File: config.mk
export PLATFORM = ihp-sg13g2
export DESIGN_NAME = calc_datapath
export DESIGN_NICKNAME = d
export VERILOG_FILES = /design/src/rtl/calc_datapath.sv
export SDC_FILE = /design/constraint.sdc
export NUM_CORES = 1
export LEC_CHECK = 0
export ABC_AREA = 0
export BUFFER_PORTS_ARGS = -buffer_cell sg13g2_buf_2
export CAP_MARGIN = 20
export CORE_AREA = 18 18 153 122
export DETAILED_ROUTE_END_ITERATION = 8
export DIE_AREA = 0 0 171 140
export PLACE_DENSITY_LB_ADDON = 0.1
export SYNTH_ARGS = -nofsm -noshare
export SYNTH_HDL_FRONTEND = slang
export SYNTH_SLANG_ARGS = --single-unit
File: constraint.sdc
create_clock -name clk -period 1.62 [get_ports clk]
set_clock_uncertainty 0.15 [all_clocks]
set_input_delay 0.324 -clock clk [delete_from_list [all_inputs] [get_ports clk]]
set_output_delay 0.324 -clock clk [all_outputs]
set_load 0.02 [all_outputs]
File: src/rtl/calc_datapath.sv
// Calculator datapath: 4-entry register file (R0 hardwired to zero), registered read ports, ALU and output register.
// Optional carry/zero status flags are built only when CALC_DATAPATH_FLAGS_EN is defined.
module calc_datapath #(
    parameter int W = 4
) (
    input  logic         clk,
    input  logic         rst,
    input  logic [W-1:0] in1,
    input  logic [W-1:0] in2,
    input  logic [1:0]   s1,
    input  logic [1:0]   WA,
    input  logic         WE,
    input  logic [1:0]   RAA,
    input  logic [1:0]   RAB,
    input  logic         REA,
    input  logic         REB,
    input  logic [1:0]   C,
    input  logic         S2,
    output logic [W-1:0] out,
    output logic         carry,
    output logic         zero
);

    typedef enum logic [1:0] {
        OP_XOR = 2'd0,
        OP_AND = 2'd1,
        OP_SUB = 2'd2,
        OP_ADD = 2'd3
    } op_e;

    typedef enum logic [1:0] {
        SEL_ALU  = 2'd0,
        SEL_ZERO = 2'd1,
        SEL_IN2  = 2'd2,
        SEL_IN1  = 2'd3
    } sel_e;

    logic [W-1:0] r_q [1:3];
    logic [W-1:0] r_d [1:3];
    logic [W-1:0] rf_view [0:3];
    logic [W-1:0] qa_q, qa_d;
    logic [W-1:0] qb_q, qb_d;
    logic [W-1:0] out_q, out_d;
    logic [W-1:0] alu;
    logic [W-1:0] mux1;
    logic         wr_en;

    always_comb begin
        alu = '0;
        case (op_e'(C))
            OP_ADD: alu = qa_q + qb_q;
            OP_SUB: alu = qa_q - qb_q;
            OP_AND: alu = qa_q & qb_q;
            OP_XOR: alu = qa_q ^ qb_q;
            default: alu = '0;
        endcase
    end

    always_comb begin
        mux1 = '0;
        case (sel_e'(s1))
            SEL_IN1:  mux1 = in1;
            SEL_IN2:  mux1 = in2;
            SEL_ZERO: mux1 = '0;
            SEL_ALU:  mux1 = alu;
            default:  mux1 = '0;
        endcase
    end

    assign wr_en = WE && (WA != 2'd0);

    // Reads and the output load sample the post-write view, which gives write-first bypass.
    always_comb begin
        for (int unsigned i = 1; i < 4; i++) begin
            r_d[i] = r_q[i];
            if (wr_en && (WA == 2'(i))) begin
                r_d[i] = mux1;
            end
        end
        rf_view[0] = '0;
        for (int unsigned i = 1; i < 4; i++) begin
            rf_view[i] = r_d[i];
        end
        qa_d  = REA ? rf_view[RAA] : qa_q;
        qb_d  = REB ? rf_view[RAB] : qb_q;
        out_d = S2 ? r_d[3] : out_q;
    end

    always_ff @(posedge clk) begin
        if (rst) begin
            for (int unsigned i = 1; i < 4; i++) begin
                r_q[i] <= '0;
            end
            qa_q  <= '0;
            qb_q  <= '0;
            out_q <= '0;
        end else begin
            for (int unsigned i = 1; i < 4; i++) begin
                r_q[i] <= r_d[i];
            end
            qa_q  <= qa_d;
            qb_q  <= qb_d;
            out_q <= out_d;
        end
    end

    assign out = out_q;

`ifdef CALC_DATAPATH_FLAGS_EN
    logic         carry_q, carry_d;
    logic         zero_q, zero_d;
    logic [W:0]   sum_ext;

    // Flags track only ALU results that are actually committed to a real register.
    always_comb begin
        sum_ext = {1'b0, qa_q} + {1'b0, qb_q};
        carry_d = carry_q;
        zero_d  = zero_q;
        if (wr_en && (sel_e'(s1) == SEL_ALU)) begin
            case (op_e'(C))
                OP_ADD:  carry_d = sum_ext[W];
                OP_SUB:  carry_d = (qa_q < qb_q);
                default: carry_d = 1'b0;
            endcase
            zero_d = (alu == '0);
        end
    end

    always_ff @(posedge clk) begin
        if (rst) begin
            carry_q <= 1'b0;
            zero_q  <= 1'b0;
        end else begin
            carry_q <= carry_d;
            zero_q  <= zero_d;
        end
    end

    assign carry = carry_q;
    assign zero  = zero_q;
`else
    assign carry = 1'b0;
    assign zero  = 1'b0;
`endif

endmodule

# [Word level (Yosys, flattened, before mapping)]
# Memory sizes are Yosys's and may differ from the RTL's.
# Cells that the tools add are included.
[op_classes] n_addsub=2 magnitude_cmp=2 eq_ne=9 mux=17 bitwise_logic=7 reduce_logical=7
[ops] operator="$mux 4" n=10
[ops] operator="$pmux 4 s4" n=2
[ops] operator="$bmux 4 s2" n=2
[ops] operator="$eq 2x2->1 const B" n=6
[ops] operator="$eq 2x1->1 const B" n=3
[ops] operator="$ge 3x3->1 const B" n=2
[ops] operator="$not 2->3" n=2
[ops] operator="$add 4x4->4" n=1
[ops] operator="$and 4x4->4" n=1
[ops] operator="$logic_and 1x1->1" n=4
[ops] operator="$logic_not 2->1" n=2
[ops] operator="$sub 4x4->4" n=1
[ops] operator="$xor 4x4->4" n=1
[ops] operator="$mux 1" n=3
[ops] operator="$or 1x1->1" n=3
[ops] operator="$reduce_bool 2->1" n=1
[word_totals] reg_bits=12 mem_bits_rw=12 inputBits=24 output_inout_bits=6 elab_cells=48 n_memories=1
[mem_list] name="r_q" depth=3 word_bits=4 read_ports=3 rd_ports_with_merged_regs=0 wr=3 line="38" text="logic [W-1:0] r_q [1:3];"

# [Longest topological paths before layout]
# Gate-level depths: netlist of run 1.
[logic_depth] word_depth=7 ltp_mapped=9

# [Worst setup path before layout of run 1]
# OpenSTA, ideal clock, no wires.
[synth_path] path_type="input -> register" start="input C[0]" end="register qa_q[3]" setup_time_ns=0.121 arrival_ns=1.299 required_time_ns=1.349 path_slack_ns=0.051 cell_stages=9 n_path_buf=1 path_cell_list="buf_16 nand2b_2 a21o_1 nand3_1 a221oi_1 a221oi_1 a21o_2 nand3_1 nand3_1"
[synth_via] elab_chain_cells=7
[synth_rtl] item="from (decl)" line="17" text="input logic [1:0] C,"
[synth_rtl] item="$eq 2x1->1 (tied with other cells)" line="50" text="case (op_e'(C))"
[synth_rtl] item="$pmux 4 s4 (*)" line="50"
[synth_rtl] item="$pmux 4 s4 (*)" line="61" text="case (sel_e'(s1))"
[synth_rtl] item="$mux 4" line="76" text="if (wr_en && (WA == 2'(i))) begin"
[synth_rtl] item="$bmux 4 s2 (*)" line="84" text="qa_d = REA ? rf_view[RAA] : qa_q;"
[synth_rtl] item="$mux 4 (implied by the code) (*) (2 in a row)" line="84"
[synth_rtl] item="to (signal assigned)" line="101" text="qa_q <= qa_d;"
[synth_rtl] item="to (decl)" line="41" text="logic [W-1:0] qa_q, qa_d;"
# Mark *: on every way between the ends. The rest lies on a longest branch, timed or not. The select of a mux whose other input is x is not followed.
# A chain may end at the register's enable or synchronous reset.

# [Worst setup path in the final report of run 1]
[layout_path] start="input C[1]" end="register qb_q[3]"
[layout_via] elab_chain_cells=7
[layout_rtl] item="$eq 2x1->1 (tied with other cells)" line="50"
[layout_rtl] item="$pmux 4 s4 (*)" line="50"
[layout_rtl] item="$pmux 4 s4 (*)" line="61"
[layout_rtl] item="$mux 4" line="76"
[layout_rtl] item="$bmux 4 s2 (*)" line="85" text="qb_d = REB ? rf_view[RAB] : qb_q;"
[layout_rtl] item="$mux 4 (implied by the code) (*) (2 in a row)" line="85"
[layout_rtl] item="to (signal assigned)" line="102" text="qb_q <= qb_d;"
[layout_rtl] item="to (decl)" line="42" text="logic [W-1:0] qb_q, qb_d;"
# Marks and branches as above.

==> results of run 1 <==
==> per-layer routing <==
layer,wire length [um],global-route usage [%]
Metal4,20,0
Metal3,3640,7.84
Metal2,3880,9.42
Metal5,0,0
==> sequential cells by signal, indices dropped and copies added (netlist names) <==
| register | flops |
|---|---|
| r_q | 12 |
| out | 4 |
| qb_q | 4 |
| qa_q | 4 |
==> final timing paths <==
kind                                            from              endpoint  slack [ns]  depth (start not counted)
worst max-delay path                            C[1]  qb_q[3]$_SDFFE_PP0P_        0.06                         11
worst min-delay path                             REB  qb_q[0]$_SDFFE_PP0P_        0.16                          2
worst min register to register   out[1]$_SDFFE_PP0P_   out[1]$_SDFFE_PP0P_        0.16                          2
worst max register to register  qa_q[0]$_SDFFE_PP0P_   out[1]$_SDFFE_PP0P_        0.09                          9
==> worst reg2reg max path: stages (launching register included) <==
cell	delay (ns)
dfrbpq_2	0.21
buf_1	0.08
mux2_1	0.16
o21ai_1	0.11
a221oi_1	0.13
o21ai_1	0.20
or2_1	0.15
buf_2	0.09
nand3b_1	0.08
a21oi_1	0.07
==> report_power, final <==
group,total [mW],switching (mW),internal (mW)
logic,0.271,0.145,0.126
registers,0.844,0.0108,0.833
clock network,0.256,0.141,0.114
total,1.37,0.297,1.07
==> cell type report <==
class	count	area, um^2
fill	973	9630
multi-input combinational	184	1900
sequential	24	1180
timing repair buffer	78	688
tie	26	189
clock buffer	5	72.6
inverter	11	59.9
==> per-stage QoR <==
step	total power, mW	cells	area [um^2]	hold WS [ns]	setup slack (ns)
after global routing	1.44	328	4090	0.154	-0.0570
after detailed placement	1.11	316	3880	0.156	-0.206
after floorplan	1.02	257	3500	0.192	0.0506
after global placement	1.11	316	3880	0.159	-0.224
after CTS	1.37	321	3950	0.147	0.00221
final	1.37	328	4090	0.157	0.0574
==> kinds of logic (layout without fill, tap and decap cells) <==
family	count (synthesis)	count (layout)
mux	9	9
xor+xnor	8	8
compound gates	62	62
buf+inv	23	94
flops	24	24
other cells	2	26
simple gates	105	105
==> placed cells by master (no fill, tap or decap), types with 3 or more instances in the layout <==
cell       n
nand2b_1  14
xnor2_1    6
dfrbpq_1  20
nor2b_1   16
buf_8      3
and2_1    16
o21ai_1   19
inv_1     11
buf_4      6
nor2_1    16
a221oi_1   5
or2_1      4
tiehi     24
nand3_1   10
mux2_1     9
a21oi_2    3
a22oi_1    9
dfrbpq_2   4
nand2_1   11
a21oi_1   21
buf_1     38
buf_2     36
nand3b_1   3
a21o_1     3
==> what timing repair did <==
item                                    CTS  global route
endpoints found under the setup margin    2            14
pin swaps                                 0            17
setup buffers                             0             7
endpoints found under the hold margin     0             0
resized for setup                         2            18
==> summary.md, run 1 <==
| Metric | Value |
|---|---|
| Initial core utilization | 24.3% |
| Seq cells post-synth | 24 |
| Delay-heaviest family, CP | compound AO/OA/AOI/OAI gates |
| Peak VDD IR | 3.71 mV |
| Drt wl/cell | 23.0 um |
| Clock transition at the registers of the reported paths | 0.05 ns |
| Final setup fails | 0 |
| Via Count | around 1,800 |
| Clk Latency, worst-skew pair | around 0.2 ns |
| Largest net degree at the start of global routing | 9 |
| Final wirelength | 7540 um |
| Fmax | 0.640 GHz |
| Post-synthesis sequential area ratio | 35.3% |
| Crit path max fanout | 7 |
| ANT nets after route | 0 |
| TritonCTS Sinks | 24 |
| Crit-path cells | buf_4 -> nor2b_2 -> nor2_2 -> buf_1 -> xnor2_1 -> a221oi_1 -> a221oi_1 -> buf_2 -> a21o_2 -> nand3_1 -> nand3_1 |
| Worst relative slew slack | 91.2% |
| RePlAce Congestion | 0.463 |
| Synth top area cells | dfrbpq_1, a21oi_1, o21ai_1, mux2_1, nor2b_1 |
| Simple-gate share of the synthesized area | 28.7% |
| Well tap count | 0 |
| Status | complete, no violations |
| Mux cell area share after synthesis | 4.91% |
| Critical path's largest stage delay | 0.18 ns |
| Setup TNS | 0 ns |
| Die ar. | 23,900 um^2 |
| Core Region | 13,700 um^2 |
| Final worst-path cycle share | 96.5% |
| Leading area contributor after synthesis | dfrbpq_1 |
| Net count, final | around 350 |
| Ratio of cells with drive above 1 in the final layout | 18.6% |
| Slowest-stage cell, CP | a21o_2 |
| Buf/Inv on CP | 3 |
| Post-synthesis cell area | 3330 um^2 |
| XOR/XNOR share of the synthesized area | 3.49% |
| H-Tree Depth | 2 |
| Global-route total usage across every layer | under 10% |
| Startpoint types | primary input |
| Row cnt | 27 |
| Largest family of logic cells by synthesized area | simple AND/OR/NAND/NOR gates |
| Hold WC Path Type | in -> reg |
| Slew Viols, Final | 0 |
| Number of global-route vias before repair | 1,858 |
| CTS tree | built |
| Yosys top cell area share | 35.3% |
| Clock tree buffer depth | 2 |
| Remaining Overflow, GRT | 0 |
| YS warnings | 2 |
| Mapped Avg Cell Area | 14.3 um^2 |
| Residual DRC | 0 |
| Max-capacitance violation count | 0 |
| Num CTS Buffers | 5 |
| CTS Hold Bufs | 0 |
| DR iter-0 viols | 83 |
| WS Path Type | in -> reg |
| Post-DP HPWL | 6200 um |
| PD cells | ~340 nW/um^2 |
| Synth cell types | 35 |
| RSZ-0062 raised after global routing | true |
| Complex-gate fraction of the synthesized area | 18.8% |
| CTS Root Cell | buf_4 |
| Top cells by count, synth | a21oi_1, dfrbpq_1, o21ai_1, nor2b_1 |
| Die extent in y | 140 um |
| WP data required | 1.53 ns |
| Syn Inst Count | 233 |
| Drt first pass iters | 4 |
| DIE WIDTH | 171 um |
| Slew @ Worst Pin | 0.222 ns |
| Min Tclk post-route | about 1.6 ns |
| Max-fanout violation count | 0 |
| Initial antenna violation count | 0 |
| CP arrival | 1.48 ns |
| Main synth FF type | dfrbpq_1 |
| IO Port Bufs | 27 |
| Diodes inserted | 0 |
| P_leak | 611 nW |
| Final core occ | 29.8% |
| Hold Violations, Final | 0 |
| Via/cell ratio | 5.40 |
| Crit. End Element | flip-flop |
| # IOs | 30 |
| Area Overhead vs Synth | 22.8% |
| First-pass GRT wire length | 11,500 um |
(Power assumes the default switching activity.)
==> inputs of run 2 (changes only) <==
==> constraint.sdc (replaced) <==
create_clock -name clk -period 1.62 [get_ports clk]
set_clock_uncertainty 0.15 [all_clocks]
set_input_delay 0.162 -clock clk [delete_from_list [all_inputs] [get_ports clk]]
set_output_delay 0.162 -clock clk [all_outputs]
set_load 0.02 [all_outputs]
==> run 2 against run 1 <==
Net effect:
- critical endpoint is now r_q[0][15]$_SDFF_PP0_
- largest power group unchanged
- final area fell by 2.0%
- utilization fell by 0.61 points
- worst setup slack improved by 0.012 ns
- largest cell class unchanged
- global-route usage rose by 0.19 points
==> summary.md, run 2 (synthesized netlist as in run 1, its figures left out) <==
| Metric | Value |
|---|---|
| Die extent in y | 140 um |
| Die ar. | 23,900 um^2 |
| Remaining Overflow, GRT | 0 |
| Slowest-stage cell, CP | dfrbpq_1 |
| WS Path Type | reg -> reg |
| Hold path depth | 3 |
| Critical path's largest stage delay | 0.22 ns |
| Clk Latency, worst-skew pair | roughly 0.20 ns |
| Net count, final | 346 |
| WP data required | 1.56 ns |
| Drt first pass iters | 4 |
| Crit path max fanout | 5 |
| Fmax | between 0.6 and 0.7 GHz |
| Biggest register | r_q |
| Hold EP | out[3]$_SDFFE_PP0P_ |
| Worst Hold Slack | between 0.04 and 0.05 ns |
| Largest net degree at the start of global routing | 9 |
| RR Startpoint | qa_q[3]$_SDFFE_PP0P_ |
| Residual DRC | 0 |
| Hold_sp | S2 |
| IO Port Bufs | 27 |
| DR iter-0 viols | 83 |
| # IOs | 30 |
| Delay-heaviest family, CP | compound AO/OA/AOI/OAI gates |
| Clock tree buffer depth | 2 |
| Diodes inserted | 0 |
| Commonest non-fill, non-tap cells in the layout | buf_2, buf_1, tiehi |
| Buf/Inv on CP | 2 |
| P_leak | 614 nW |
| ANT nets after route | 0 |
| Via Count | 1,808 |
| Slew @ Worst Pin | 0.280 ns |
| Via/cell ratio | approximately 5.7 |
| RePlAce Congestion | 0.463 |
| DIE WIDTH | approximately 170 um |
| CP arrival | about 1.5 ns |
| Worst R2R Setup Slack | just under 0.07 ns |
| Num CTS Buffers | 5 |
| Crit-path cells | xnor2_1 -> or3_2 -> a221oi_1 -> a221oi_1 -> buf_2 -> a21o_2 -> buf_1 -> and2_1 |
| Drt wl/cell | 24.4 um |
| Row cnt | 27 |
| PD cells | ~340 nW/um^2 |
| Area Overhead vs Synth | 20.3% |
| Final worst-path cycle share | 95.7% |
| Commonest non-fill, non-tap cell in the layout | buf_2 |
| Placed Cells | 300 |
| Startpoint types | flip-flop |
| Max-capacitance violation count | 0 |
| Total power | 1.37 mW |
| Max FFs per register | 12 |
| Initial core utilization | 24.3% |
| Min Tclk post-route | 1.55 ns |
| Non-Filler Instances | 320 |
| Hold Violations, Final | 0 |
| CTS Root Cell | buf_4 |
| Well tap count | 0 |
| Slew Viols, Final | 0 |
| Core Region | 13,700 um^2 |
| Initial antenna violation count | 0 |
| Number of global-route vias before repair | around 1,900 |
| Status | complete, no violations |
| Global-route total usage across every layer | under 10% |
| Final wirelength | 7800 um |
| Hold WC Path Type | in -> reg |
| Reg2Reg Depth | 8 |
| Max-fanout violation count | 0 |
| H-Tree Depth | 2 |
| Post-DP HPWL | 6280 um |
| CTS tree | built |
| Peak VDD IR | 4.66 mV |
| Final setup fails | 0 |
| Worst relative slew slack | 88.9% |
| Most used cell along the critical path | a221oi_1 |
| Clock transition at the registers of the reported paths | 0.05 ns |
| Crit Reg-Reg Endpoint | r_q[0][15]$_SDFF_PP0_ |
| Crit. End Element | flip-flop |
| TritonCTS Sinks | 24 |
| First-pass GRT wire length | 11,900 um |
| Ratio of cells with drive above 1 in the final layout | between 10% and 20% |
| RSZ-0062 raised after global routing | true |
run 2: cell count changes in the layout (fill, tap and decap cells not counted), moves of 2 or more:
| cell | change |
|---|---|
| nor3_1 | +2 |
| nor3_2 | -2 |
| dlygate4sd3_1 | +3 |
| a21oi_2 | +2 |
| buf_8 | -3 |
| buf_1 | -6 |
| buf_2 | -2 |
| nor2_1 | -2 |
| a21oi_1 | -2 |
| nor2_2 | +2 |
run 2: tightest hold or removal path, cell delays in order:
cell and delay, ns:
buf_2 0.10, a21oi_2 0.08, nor2_2 0.03
run 2: cell type report:
cell class                      count  area [um^2]
Tie cell                           26          189
Clock buffer                        5         72.6
Timing Repair Buffer               70          604
Inverter                           11         59.9
Multi-Input combinational cell    184         1900
Sequential cell                    24         1180
Fill cell                         975         9710
run 2: power by group:
part	internal (mW)	switching [mW]
clock network	0.114	0.145
registers	0.833	0.0137
logic	0.119	0.146
total	1.07	0.304
run 2: layer usage:
metal	wire, um	vias to the layer above	GRT usage, %	share of wire (%)
Metal5	0	-	0	0
Metal4	52	0	0	0.67
Metal3	3820	14	8.12	49
Metal2	3920	820	9.91	50
Metal1	-	974	-	-
run 2: metrics by stage:
step	utilization, %	area, um^2	setup slack, ns	TNS [ns]
after detailed placement	27.3	3740	-0.122	-0.481
after global routing	29.2	4000	-0.0581	-0.298
after global placement	27.3	3740	-0.114	-0.506
after floorplan	-	3500	0.204	0
final	29.2	4000	0.0695	0
after CTS	28.2	3870	-0.00199	-0.00199
run 2: worst max-delay path by stage:
stage / from / to / cells past startpoint
after floorplan: qb_q[1]$_SDFFE_PP0P_ / qa_q[3]$_SDFFE_PP0P_ / 9
after global placement: C[1] / qa_q[0]$_SDFFE_PP0P_ / 10
after detailed placement: C[1] / qa_q[0]$_SDFFE_PP0P_ / 10
after CTS: qb_q[0]$_SDFFE_PP0P_ / qa_q[2]$_SDFFE_PP0P_ / 8
after global routing: qa_q[0]$_SDFFE_PP0P_ / qa_q[1]$_SDFFE_PP0P_ / 9
final: qa_q[3]$_SDFFE_PP0P_ / r_q[0][15]$_SDFF_PP0_ / 8
run 2: what timing repair did:
action | in CTS | in global routing
setup buffers | 0 | 13
pin swaps | 0 | 16
hold buffers | 3 | 0
endpoints found under the hold margin | 4 | 0
resized for setup | 0 | 16
endpoints found under the setup margin | 1 | 20
==> inputs of run 3 (changes only) <==
--- a/config.mk
+++ b/config.mk
@@ -8,9 +8,9 @@
 export ABC_AREA = 0
 export BUFFER_PORTS_ARGS = -buffer_cell sg13g2_buf_2
 export CAP_MARGIN = 20
-export CORE_AREA = 18 18 153 122
+export CORE_AREA = 18 18 125 101
 export DETAILED_ROUTE_END_ITERATION = 8
-export DIE_AREA = 0 0 171 140
+export DIE_AREA = 0 0 143 119
 export PLACE_DENSITY_LB_ADDON = 0.1
 export SYNTH_ARGS = -nofsm -noshare
 export SYNTH_HDL_FRONTEND = slang
==> constraint.sdc (replaced) <==
create_clock -name clk -period 1.6 [get_ports clk]
set_clock_uncertainty 0.15 [all_clocks]
set_input_delay 0.16 -clock clk [delete_from_list [all_inputs] [get_ports clk]]
set_output_delay 0.16 -clock clk [all_outputs]
set_load 0.02 [all_outputs]
==> run 3 against run 2 <==
Net effect:
- combinational power barely moved
- first-iteration DRC count fell by 35%
- register-to-register slack improved by 0.04 ns
- sequential share of layout area rose by 0.57 points
- largest cell class unchanged
- largest power group unchanged
- highest routed layer is now Metal5
==> summary.md, run 3 (synthesized netlist as in run 1, its figures left out) <==
| Metric | Value |
|---|---|
| Status | complete, no violations |
| Final core occ | 46.4% |
| Max FFs per register | 12 |
| Placed Cells | 297 |
| Core Region | 8460 um^2 |
| Residual DRC | 0 |
| Final Instance Area | 3930 um^2 |
| Via Count | 1,723 |
| Length of routed wiring on Metal2 | around 3200 um |
| Largest net degree at the start of global routing | 9 |
| CTS Root Cell | buf_4 |
| CTS tree | built |
| Remaining Overflow, GRT | 0 |
| P_leak | 295 nW |
| Via/cell ratio | roughly 5.6 |
| Number of global-route vias before repair | about 1,800 |
| Die ar. | between 15,000 and 20,000 um^2 |
| Final setup fails | 0 |
| Net count, final | 336 |
| IO Port Bufs | 27 |
| DR top layer | Metal5 |
| WS Path Type | reg -> reg |
| Metal3 wire length | around 3500 um |
| Hold WC Path Type | in -> reg |
| Peak VDD IR | roughly 4.2 mV |
| Startpoint types | flip-flop |
| Max-fanout violation count | 0 |
| H-Tree Depth | 2 |
| ANT nets after route | 0 |
| Clk Latency, worst-skew pair | 0.20 ns |
| DR iter-0 viols | 54 |
| Pre-CTS WS | 0.00833 ns |
| Area Overhead vs Synth | 18.0% |
| Hold Violations, Final | 0 |
| PD cells | 348 nW/um^2 |
| RSZ-0062 raised after global routing | true |
| CP arrival | 1.42 ns |
| Slew @ Worst Pin | 0.243 ns |
| Post-DP HPWL | 5620 um |
| Crit. End Element | flip-flop |
| Biggest register | r_q |
| Slew Viols, Final | 0 |
| Well tap count | 0 |
| Worst relative slew slack | 90.3% |
| Final wirelength | 6790 um |
| # fillers | 549 |
| Diodes inserted | 0 |
| Non-Filler Instances | 310 |
| Max-capacitance violation count | 0 |
| Final worst-path cycle share | 93.3% |
| Initial antenna violation count | 0 |
| First-pass GRT wire length | 11,000 um |
| Clock tree buffer depth | 2 |
| Crit path max fanout | 5 |
| WP data required | 1.53 ns |
| RePlAce Congestion | about 0.55 |
| Routed wl Metal4 | ~73 um |
| Worst Setup Slack, final | 0.108 ns |
| Commonest non-fill, non-tap cells in the layout | buf_2, buf_1, tiehi |
| Num CTS Buffers | 5 |
| # IOs | 30 |
| DIE WIDTH | 143 um |
| Worst R2R Setup Slack | 0.11 ns |
| Drt wl/cell | 21.9 um |
| Fmax | between 0.6 and 0.7 GHz |
| Drt first pass iters | 4 |
| TritonCTS Sinks | 24 |
| Commonest non-fill, non-tap cell in the layout | buf_2 |
| Area post-placement | approximately 3700 um^2 |
| Initial core utilization | around two fifths |
| Die extent in y | 119 um |
| Global-route total usage across every layer | 5.68% |
| Row cnt | 21 |
| Clock transition at the registers of the reported paths | about 0.05 ns |
| Ratio of cells with drive above 1 in the final layout | 16.1% |
| Min Tclk post-route | 1.49 ns |
run 3: cell types whose count changed in the layout (fill, tap and decap cells not counted), moves of 2 or more:
cell | before | now
a21oi_1 | 19 | 21
buf_1 | 32 | 25
nor2_1 | 14 | 16
buf_2 | 34 | 30
nor2_2 | 3 | 1
a21oi_2 | 5 | 3
run 3: where the power goes:
part | total (mW) | internal [mW] | switching, mW
combinational | 0.264 | 0.122 | 0.142
sequential | 0.856 | 0.844 | 0.0117
clock | 0.246 | 0.115 | 0.131
run 3: final timing paths:
| check | from | to | depth (start not counted) |
|---|---|---|---|
| setup reg to reg | qb_q[3]$_SDFFE_PP0P_ | qa_q[3]$_SDFFE_PP0P_ | 8 |
| hold / removal | S2 | out[3]$_SDFFE_PP0P_ | 3 |
| hold reg to reg | out[1]$_SDFFE_PP0P_ | out[1]$_SDFFE_PP0P_ | 2 |
| setup / recovery | qb_q[3]$_SDFFE_PP0P_ | qa_q[3]$_SDFFE_PP0P_ | 8 |
run 3: routing by layer:
metal	up-vias	track usage, %
Metal3	20	10.9
Metal4	2	0
Metal2	746	11.9
Metal5	-	0
Metal1	955	-
run 3: area by class of cell:
type / instances / area [um^2] / share of cell area, %
inverters: 11 / 59.9 / 1.52
clock buffers: 5 / 72.6 / 1.85
repair buffers: 60 / 541 / 13.8
flip-flops and latches: 24 / 1180 / 30.1
multi-input cells: 184 / 1880 / 47.9
tie cells: 26 / 189 / 4.80
run 3: critical path, cell delays in order (launching register included):
cell,delay (ns)
dfrbpq_1,0.21
xnor2_1,0.13
or3_2,0.21
a221oi_1,0.15
a221oi_1,0.12
buf_2,0.12
a21o_2,0.15
nand3_1,0.05
nand3_1,0.08
run 3: what timing repair did:
action,in CTS,in global routing
gates resized for setup,0,13
hold buffers,3,0
hold endpoints to repair,4,0
endpoints found under the setup margin,0,14
setup buffers,0,5
run 3: through the flow:
| step | hold slack [ns] | power [mW] | setup TNS (ns) |
|---|---|---|---|
| after detailed placement | 0.148 | 1.10 | 0 |
| after global placement | 0.148 | 1.10 | -0.0339 |
| final | 0.0512 | 1.37 | 0 |
| after floorplan | 0.0813 | 1.04 | 0 |
| after CTS | 0.0400 | 1.35 | 0 |
| after global routing | 0.0559 | 1.43 | -0.0423 |
